<file path="src/rtl/mips_pkg.sv">
// Shared types and constants for the instruction fetch path.
package mips_pkg;

    typedef enum logic [1:0] {
        IDLE  = 2'd0,
        ISSUE = 2'd1,
        DRAIN = 2'd2,
        VALID = 2'd3
    } fetch_state_e;

    localparam int WORD_BYTES = 4;
    localparam int INSTR_W    = 32;

    localparam logic [7:0] DEFAULT_RESET_PC = 8'h00;

endpackage

</file>
<file path="src/rtl/word_assembler.sv">
// Big-endian shift-in register: the first byte shifted in ends up in the top byte
// after a full word has been loaded.
module word_assembler
    import mips_pkg::*;
(
    input  logic               clk,
    input  logic               rst,
    input  logic               clear,
    input  logic               shift_en,
    input  logic [7:0]         byte_in,
    output logic [INSTR_W-1:0] word
);

    logic [INSTR_W-1:0] word_q;

    always_ff @(posedge clk or posedge rst) begin
        if (rst) begin
            word_q <= '0;
        end else if (clear) begin
            word_q <= '0;
        end else if (shift_en) begin
            word_q <= {word_q[INSTR_W-9:0], byte_in};
        end
    end

    assign word = word_q;

endmodule

</file>
<file path="src/rtl/inst_fetch_unit.sv">
// Fetch stage: walks the PC through byte-wide instruction memory, assembles 32-bit
// big-endian words and hands them to decode over a valid/ready handshake.
//
//   state | meaning
//   IDLE  | one cycle after reset release, no reads
//   ISSUE | byte reads pc+0..pc+3, capturing the byte from the previous read
//   DRAIN | no read, capture the last returning byte
//   VALID | instruction presented, held until accepted
module inst_fetch_unit
    import mips_pkg::*;
#(
    parameter int                ADDR_W   = 8,
    parameter logic [ADDR_W-1:0] RESET_PC = ADDR_W'(DEFAULT_RESET_PC)
) (
    input  logic               clk,
    input  logic               rst,
    output logic               mem_rd_en,
    output logic [ADDR_W-1:0]  mem_addr,
    input  logic [7:0]         mem_rdata,
    input  logic               redirect_valid,
    input  logic [ADDR_W-1:0]  redirect_pc,
    output logic [INSTR_W-1:0] instr,
    output logic [ADDR_W-1:0]  instr_pc,
    output logic [ADDR_W-1:0]  pc_plus4,
    output logic               instr_valid,
    input  logic               instr_ready,
    output logic               misalign_err
);

    localparam logic [1:0]        LAST_CNT = 2'(WORD_BYTES - 1);
    localparam logic [ADDR_W-1:0] STEP     = ADDR_W'(WORD_BYTES);

    fetch_state_e      state_q;
    logic [1:0]        cnt_q;
    logic [ADDR_W-1:0] pc_q;
    logic [ADDR_W-1:0] instr_pc_q;
    logic [ADDR_W-1:0] pc_plus4_q;
    logic              instr_valid_q;
    logic              mem_rd_en_q;
    logic [ADDR_W-1:0] mem_addr_q;
    logic              misalign_q;

    logic              redirect_take;
    logic [ADDR_W-1:0] redirect_aligned;
    logic              shift_en;
    logic [INSTR_W-1:0] word;

    assign redirect_take    = redirect_valid && (state_q != IDLE);
    assign redirect_aligned = {redirect_pc[ADDR_W-1:2], 2'b00};

    // A byte only lands when a read was issued last cycle under the current PC;
    // the read at cnt=0 has nothing in front of it, which also drops the stale
    // byte that returns right after a redirect.
    assign shift_en = !redirect_take &&
                      (((state_q == ISSUE) && (cnt_q != 2'd0)) || (state_q == DRAIN));

    word_assembler u_word_assembler (
        .clk      (clk),
        .rst      (rst),
        .clear    (redirect_take),
        .shift_en (shift_en),
        .byte_in  (mem_rdata),
        .word     (word)
    );

    always_ff @(posedge clk or posedge rst) begin
        if (rst) begin
            state_q       <= IDLE;
            cnt_q         <= 2'd0;
            pc_q          <= RESET_PC;
            instr_pc_q    <= '0;
            pc_plus4_q    <= '0;
            instr_valid_q <= 1'b0;
            mem_rd_en_q   <= 1'b0;
            mem_addr_q    <= '0;
            misalign_q    <= 1'b0;
        end else begin
            misalign_q <= 1'b0;
            if (redirect_take) begin
                pc_q          <= redirect_aligned;
                cnt_q         <= 2'd0;
                state_q       <= ISSUE;
                mem_rd_en_q   <= 1'b1;
                mem_addr_q    <= redirect_aligned;
                instr_valid_q <= 1'b0;
                misalign_q    <= (redirect_pc[1:0] != 2'b00);
            end else begin
                case (state_q)
                    IDLE: begin
                        state_q     <= ISSUE;
                        cnt_q       <= 2'd0;
                        mem_rd_en_q <= 1'b1;
                        mem_addr_q  <= pc_q;
                    end
                    ISSUE: begin
                        if (cnt_q == LAST_CNT) begin
                            state_q     <= DRAIN;
                            mem_rd_en_q <= 1'b0;
                        end else begin
                            cnt_q      <= cnt_q + 2'd1;
                            mem_addr_q <= pc_q + ADDR_W'(cnt_q) + ADDR_W'(1);
                        end
                    end
                    DRAIN: begin
                        state_q       <= VALID;
                        instr_valid_q <= 1'b1;
                        instr_pc_q    <= pc_q;
                        pc_plus4_q    <= pc_q + STEP;
                    end
                    VALID: begin
                        if (instr_ready) begin
                            pc_q          <= pc_q + STEP;
                            cnt_q         <= 2'd0;
                            state_q       <= ISSUE;
                            mem_rd_en_q   <= 1'b1;
                            mem_addr_q    <= pc_q + STEP;
                            instr_valid_q <= 1'b0;
                        end
                    end
                    default: state_q <= IDLE;
                endcase
            end
        end
    end

    assign mem_rd_en    = mem_rd_en_q;
    assign mem_addr     = mem_addr_q;
    assign instr        = word;
    assign instr_pc     = instr_pc_q;
    assign pc_plus4     = pc_plus4_q;
    assign instr_valid  = instr_valid_q;
    assign misalign_err = misalign_q;

endmodule

</file>
<file path="config.mk">
export PLATFORM = asap7
export DESIGN_NAME = inst_fetch_unit
export DESIGN_NICKNAME = d
export VERILOG_FILES = /design/src/rtl/mips_pkg.sv /design/src/rtl/word_assembler.sv /design/src/rtl/inst_fetch_unit.sv
export SDC_FILE = /design/constraint.sdc
export NUM_CORES = 1
export LEC_CHECK = 0
export BUFFER_PORTS_ARGS = -buffer_cell BUFx2_ASAP7_75t_R
export CELL_PAD_IN_SITES_DETAIL_PLACEMENT = 0
export CELL_PAD_IN_SITES_GLOBAL_PLACEMENT = 2
export CORE_MARGIN = 0.75
export CORE_UTILIZATION = 25
export CORNER = TC
export CTS_BUF_LIST = BUFx8_ASAP7_75t_R BUFx16f_ASAP7_75t_R
export DETAILED_ROUTE_END_ITERATION = 12
export PLACE_DENSITY = 0.67
export SYNTH_ARGS = -nofsm -noshare
export SYNTH_HDL_FRONTEND = slang
export SYNTH_SLANG_ARGS = --single-unit
export TNS_END_PERCENT = 20
</file>
<file path="constraint.sdc">
# times in ps, capacitances in fF
create_clock -name clk -period 300 [get_ports clk]
set_clock_uncertainty 10 [all_clocks]
set_input_delay 30 -clock clk [delete_from_list [all_inputs] [get_ports clk]]
set_output_delay 30 -clock clk [all_outputs]
set_load 2 [all_outputs]
</file>
==> summary.md, run 1 <==
| Metric | Value |
|---|---|
| Outcome | `finished, violations left` |
| Failing checks | `negative hold slack` |
| M2 wire length | `438 um` |
| Area growth from synthesis to layout | `28.2%` |
| Sw Share | `36.6%` |
| RSZ-0062 raised after global routing | `no` |
| Ports | `79` |
| Worst Hold Class | `input port to asynchronous set/reset pin` |
| Combinational power share | `31.1%` |
| NetSw | `0.259 mW` |
| Cell taking the most area after synthesis | `DFFASRHQNx1` |
| First-pass GRT wire length | `1.72 mm` |
| Post-placement cell count | `577` |
| FILL cells | `984` |
| Layout Nets | `520` |
| Worst rel slew slack | `63.7%` |
| Tcrit/Tclk final | `93.7%` |
| Root Buffer | `BUFx8` |
| CTS buffer count | `9` |
| Fmax | `3.56 GHz` |
| CTS tree | `done` |
| Die area | `239 um^2` |
| Setup Viol. Count Final | `0` |
| Worst-Margin Slew | `116 ps` |
| Main synth FF type | `DFFASRHQNx1` |
| Power Density | `11300 nW/um^2` |
| Commonest cells after routing, fill and taps aside | `88 x BUFx2, 67 x INVx1, 65 x DFFASRHQNx1, 65 x TIEHIx1, 31 x AO21x1` |
| Seq/Total Area, Yosys | `50.5%` |
| Avg WL per Cell | `1.79 um` |
| Sink Count | `65` |
| Internal power | `0.448 mW` |
| Crit path max fanout | `11` |
| M3 GRT Util | `11.1%` |
| Vias per cell | `5.85` |
| Crit path time final | `281 ps` |
| Vias in the first global route | `3395` |
| GR Layer Usage M2 | `12.6%` |
| Die Span Y | `15.5 um` |
| Setup Crit Path Kind | `register to register` |
| H-tree depth | `3` |
| Global routing's busiest layer | `M2` |
| Diode count | `0` |
| Total Routing Usage GR | `5.72%` |
| Grt M4 use | `1.95%` |
| Syn_area_per_cell | `0.143 um^2` |
| Smallest hold slack | `-1.94 ps` |
| Placer Congestion | `0.544` |
| Register share of total power | `36.3%` |
| Final Max Tran Viols | `0` |
| Critical Path End Type | `register` |
| Largest net degree at the start of global routing | `66` |
| Clk slew on worst S/H paths | `16 ps` |
| Async set or reset register ratio after synthesis | `100%` |
| Cells after Synth | `342` |
| Gr ovfl total | `0` |
| Clk pwr share | `32.6%` |
| VDD IR max | `2.16 mV` |
| Synth unique cells | `34` |
| M3 WL post-DR | `536 um` |
| Hpwl dp | `802 um` |
| Setup_tns | `0 ps` |
| PostCTS Resize Cnt | `0` |
| Starting density of the core | `25.5%` |
| Synth Warn # | `1` |
| Final Hold Fails | `8` |
| Synthesized cell area | `48.8 um^2` |
| Yosys top cell area share | `50.5%` |
| Drt initial violations | `45` |
| Final std cells w/o fill | `607` |
| Yosys reg bits | `65` |
| Setup crit start kind | `register` |
| Max Cap Viol | `0` |
| Worst-Skew Late Latency | `54 ps` |
| Routed wire length | `1.09 mm` |
| Chip Width | `15.5 um` |
| Via Count | `3550` |
| Final ANT Viol Nets | `0` |
| Port bufs | `74` |
| Largest cells by area after synthesis | `DFFASRHQNx1 50%, OAI21x1 6.7%, INVx1 6.1%, AO21x1 5.6%, OR3x1 5.4%` |
| Pre-antenna DRT Iters | `2` |
| Worst EP arrival | `308 ps` |
| Most common cell after layout, fill and taps aside | `BUFx2` |
| Pleak | `43.9 nW` |
| CP Data Required Time | `327 ps` |
| M4 wire len | `63 um` |
| Worst-case clock buffer depth | `2` |
| Share of cells above drive strength 1 | `31.5%` |
| # rows | `51` |
| Core area | `192 um^2` |
| DRC | `0` |
[per-stage QoR]
stage               utilization, %  area, um^2  power, mW  worst slack (ps)
floorplan                        -        51.8      0.427              32.8
global placement              30.9        59.3      0.479              24.7
detailed placement            30.9        59.3      0.481              18.8
CTS                           32.6        62.6      0.714              20.2
global route                  32.6        62.6      0.737              10.9
finish                        32.6        62.6      0.708              18.9
[flip-flops by register name, indices dropped and copies added (netlist names)]
| name | cells |
|---|---|
| u_word_assembler.word | 32 |
| mem_addr | 8 |
| instr_pc | 6 |
| pc_plus4 | 6 |
| pc_q | 6 |
| cnt_q | 2 |
| state_q | 2 |
| instr_valid | 1 |
| mem_rd_en | 1 |
| misalign_err | 1 |
[final cells by class]
class,instances,area [um^2],area share [%]
flip-flops and latches,65,24.6,39.4
multi-input cells,178,18.3,29.2
repair buffers,108,8.40,13.4
inverters,69,3.06,4.89
tie cells,69,3.02,4.82
well taps,102,2.97,4.75
clock buffers,10,1.75,2.79
clock inverters,6,0.510,0.815
[cell usage after synthesis, types with 2 or more instances]
master / count
INVx1: 68
DFFASRHQNx1: 65
AO21x1: 31
OR3x1: 30
OAI21x1: 28
AND3x1: 14
BUFx2: 14
NAND2x1: 13
OA21x2: 11
AO22x1: 7
AND2x2: 6
BUFx3: 5
BUFx6f: 5
AOI21x1: 4
AOI22x1: 4
OR2x2: 4
XNOR2x2: 4
AND4x1: 3
AO21x2: 3
BUFx4f: 3
OR4x1: 3
AO221x2: 2
AO32x1: 2
NOR2x1: 2
OAI22x1: 2
[layer usage]
| layer | vias to the layer above | share of wire, % |
|---|---|---|
| M7 | - | 0 |
| M6 | 0 | 0 |
| M5 | 2 | 4.5 |
| M4 | 66 | 5.8 |
| M3 | 150 | 49 |
| M2 | 1980 | 40 |
| M1 | 1352 | - |
[power groups by stage]
stage / clock [mW] / combinational [mW] / sequential, mW
finish: 0.230 / 0.220 / 0.257
global route: 0.243 / 0.234 / 0.260
CTS: 0.234 / 0.222 / 0.258
detailed placement: 0 / 0.219 / 0.262
global placement: 0 / 0.218 / 0.261
floorplan: 0 / 0.170 / 0.257
[worst max-delay path: stages (launching register included)]
cell and delay, ps:
DFFASRHQNx1 76, OR2x2 39, OR3x1 31, AO21x2 33, INVx3 23, OR2x2 26, AO32x1 24
[final timing paths]
check / startpoint / endpoint / slack [ps] / cells past startpoint
min reg2reg: u_word_assembler.word[28]$_DFFE_PP0P_ / u_word_assembler.word[28]$_DFFE_PP0P_ / 46 / 1
max in group asynchronous: rst / u_word_assembler.word[12]$_DFFE_PP0P_ / 245 / 3
min in group clk: instr_ready / instr_valid$_DFFE_PP0P_ / 3 / 3
min: rst / u_word_assembler.word[29]$_DFFE_PP0P_ / -2 / 3
max: cnt_q[1]$_DFFE_PP0P_ / cnt_q[1]$_DFFE_PP0P_ / 19 / 6
max reg2reg: cnt_q[1]$_DFFE_PP0P_ / cnt_q[1]$_DFFE_PP0P_ / 19 / 6
[logic make-up after synthesis]
kind of cell           after synthesis  share of synthesized area, %
buffers and inverters               97                          12.0
AO/OA/AOI/OAI                       96                          21.5
XOR/XNOR                             6                          2.00
flip-flops                          65                          50.5
other                                2                         0.179
AND/OR/NAND/NOR                     76                          13.9
[repair_timing]
item / CTS / global route
hold buffers: 14 / 0
endpoints found under the setup margin: 0 / 0
setup buffers: 0 / 0
hold endpoints to repair: 15 / 0
Power figures use the tool's default switching activity.
==> inputs of run 2 (changes only) <==
==> constraint.sdc (replaced) <==
# times in ps, capacitances in fF
create_clock -name clk -period 300 [get_ports clk]
set_clock_uncertainty 10 [all_clocks]
set_input_delay 45 -clock clk [delete_from_list [all_inputs] [get_ports clk]]
set_output_delay 45 -clock clk [all_outputs]
set_load 2 [all_outputs]
==> summary.md, run 2 (same netlist as run 1, synthesis figures left out) <==
| Metric | Value |
|---|---|
| Outcome | `completed` |
| R2R Path Start | `cnt_q[1]$_DFFE_PP0P_` |
| Commonest cells after routing, fill and taps aside | `74 x BUFx2, 67 x INVx1, 65 x DFFASRHQNx1, 65 x TIEHIx1, 31 x AO21x1` |
| CTS Hold Bufs | `0` |
| Worst rel slew slack | `53.1%` |
| Pleak | `42.9 nW` |
| Vias in the first global route | `3301` |
| Critical path launch point | `cnt_q[1]$_DFFE_PP0P_` |
| CTS buffer count | `9` |
| Worst EP arrival | `309 ps` |
| Ports | `79` |
| CP Data Required Time | `328 ps` |
| Worst-Margin Slew | `150 ps` |
| Pre-antenna DRT Iters | `2` |
| Final Hold Fails | `0` |
| # rows | `51` |
| Core area | `192 um^2` |
| Top Metal Used | `M5` |
| Setup bufs post-CTS | `0` |
| PostCTS Resize Cnt | `0` |
| M4 wire len | `66 um` |
| Final Max Tran Viols | `0` |
| Die area | `239 um^2` |
| Crit path time final | `281 ps` |
| Die Span Y | `15.5 um` |
| Power Density | `11400 nW/um^2` |
| Crit path max fanout | `11` |
| VDD IR max | `2.28 mV` |
| Avg WL per Cell | `1.83 um` |
| Critical Path End Type | `register` |
| Drt initial violations | `55` |
| Setup crit start kind | `register` |
| Tcrit/Tclk final | `93.7%` |
| Hpwl dp | `795 um` |
| Setup Viol. Count Final | `0` |
| Total power | `0.705 mW` |
| H-tree depth | `3` |
| Root Buffer | `BUFx8` |
| Final ANT Viol Nets | `0` |
| Total Routing Usage GR | `5.74%` |
| Port bufs | `74` |
| Diode count | `0` |
| Area growth from synthesis to layout | `26.1%` |
| Most common cell after layout, fill and taps aside | `BUFx2` |
| Layout Nets | `506` |
| Sink Count | `65` |
| Clk slew on worst S/H paths | `16 ps` |
| CTS tree | `done` |
| Worst-case clock buffer depth | `2` |
| Chip Width | `15.5 um` |
| Final std cells w/o fill | `593` |
| DRC | `0` |
| First-pass GRT wire length | `1.71 mm` |
| M3 WL post-DR | `523 um` |
| Min-delay src | `redirect_pc[1]` |
| RSZ-0062 raised after global routing | `no` |
| Via Count | `3453` |
| Setup_tns | `0 ps` |
| Routed wire length | `1.09 mm` |
| Max Cap Viol | `0` |
| Vias per cell | `5.82` |
| Max reg flops | `32` |
| Post-placement cell count | `577` |
| Worst Hold Class | `input port to register` |
| Fmax | `3.56 GHz` |
| Worst-Skew Late Latency | `54 ps` |
| Setup Crit Path Kind | `register to register` |
| Gr ovfl total | `0` |
| Share of cells above drive strength 1 | `29.5%` |
| Starting density of the core | `25.5%` |
| M2 wire length | `441 um` |
| Placer Congestion | `0.542` |
| Largest net degree at the start of global routing | `66` |
-- run 2: power breakdown --
group          total [mW]  leakage, nW  switching, mW  internal (mW)
clock network       0.231         2.98          0.109          0.122
logic               0.216         29.7          0.122         0.0940
registers           0.257         10.2         0.0273          0.230
-- run 2: path summary, 6_finish.rpt --
| kind | slack (ps) | endpoint | depth (start not counted) |
|---|---|---|---|
| setup / recovery | 19 | cnt_q[1]$_DFFE_PP0P_ | 6 |
| hold / removal | 5 | misalign_err$_DFF_PP0_ | 2 |
| setup reg to reg | 19 | cnt_q[1]$_DFFE_PP0P_ | 6 |
| hold reg to reg | 46 | u_word_assembler.word[26]$_DFFE_PP0P_ | 1 |
| max in group asynchronous | 222 | mem_rd_en$_DFFE_PP0P_ | 3 |
| min in group asynchronous | 6 | pc_plus4[6]$_DFFE_PP0P_ | 3 |
-- run 2: layout make-up --
cell class              instances  area [um^2]
clock buffers                  10         1.75
clock inverters                 6        0.510
fillers                       964          130
inverters                      69         3.06
multi-input cells             178         18.3
flip-flops and latches         65         24.6
well taps                     102         2.97
tie cells                      69         3.02
repair buffers                 94         7.38
-- run 2: routing by layer --
metal | global-route usage [%] | vias up
M7 | 0 | -
M6 | 0 | 0
M5 | 2.76 | 0
M4 | 1.90 | 65
M3 | 10.8 | 149
M2 | 12.7 | 1915
M1 | - | 1324
-- run 2: critical path, stage by stage (launching register included) --
cell and delay [ps]:
DFFASRHQNx1 77, OR2x2 39, OR3x1 30, AO21x2 33, INVx3 23, OR2x2 26, AO32x1 24
-- run 2: metrics by stage --
step | setup WS [ps] | utilization [%] | cell area (um^2) | hold slack [ps]
floorplan | 32.8 | - | 51.8 | 43.8
global placement | 24.8 | 30.9 | 59.3 | 46.7
detailed placement | 17.5 | 30.9 | 59.3 | 47.0
CTS | 18.9 | 32.1 | 61.6 | 2.90
global route | 8.94 | 32.1 | 61.6 | 2.25
finish | 18.9 | 32.1 | 61.6 | 4.52
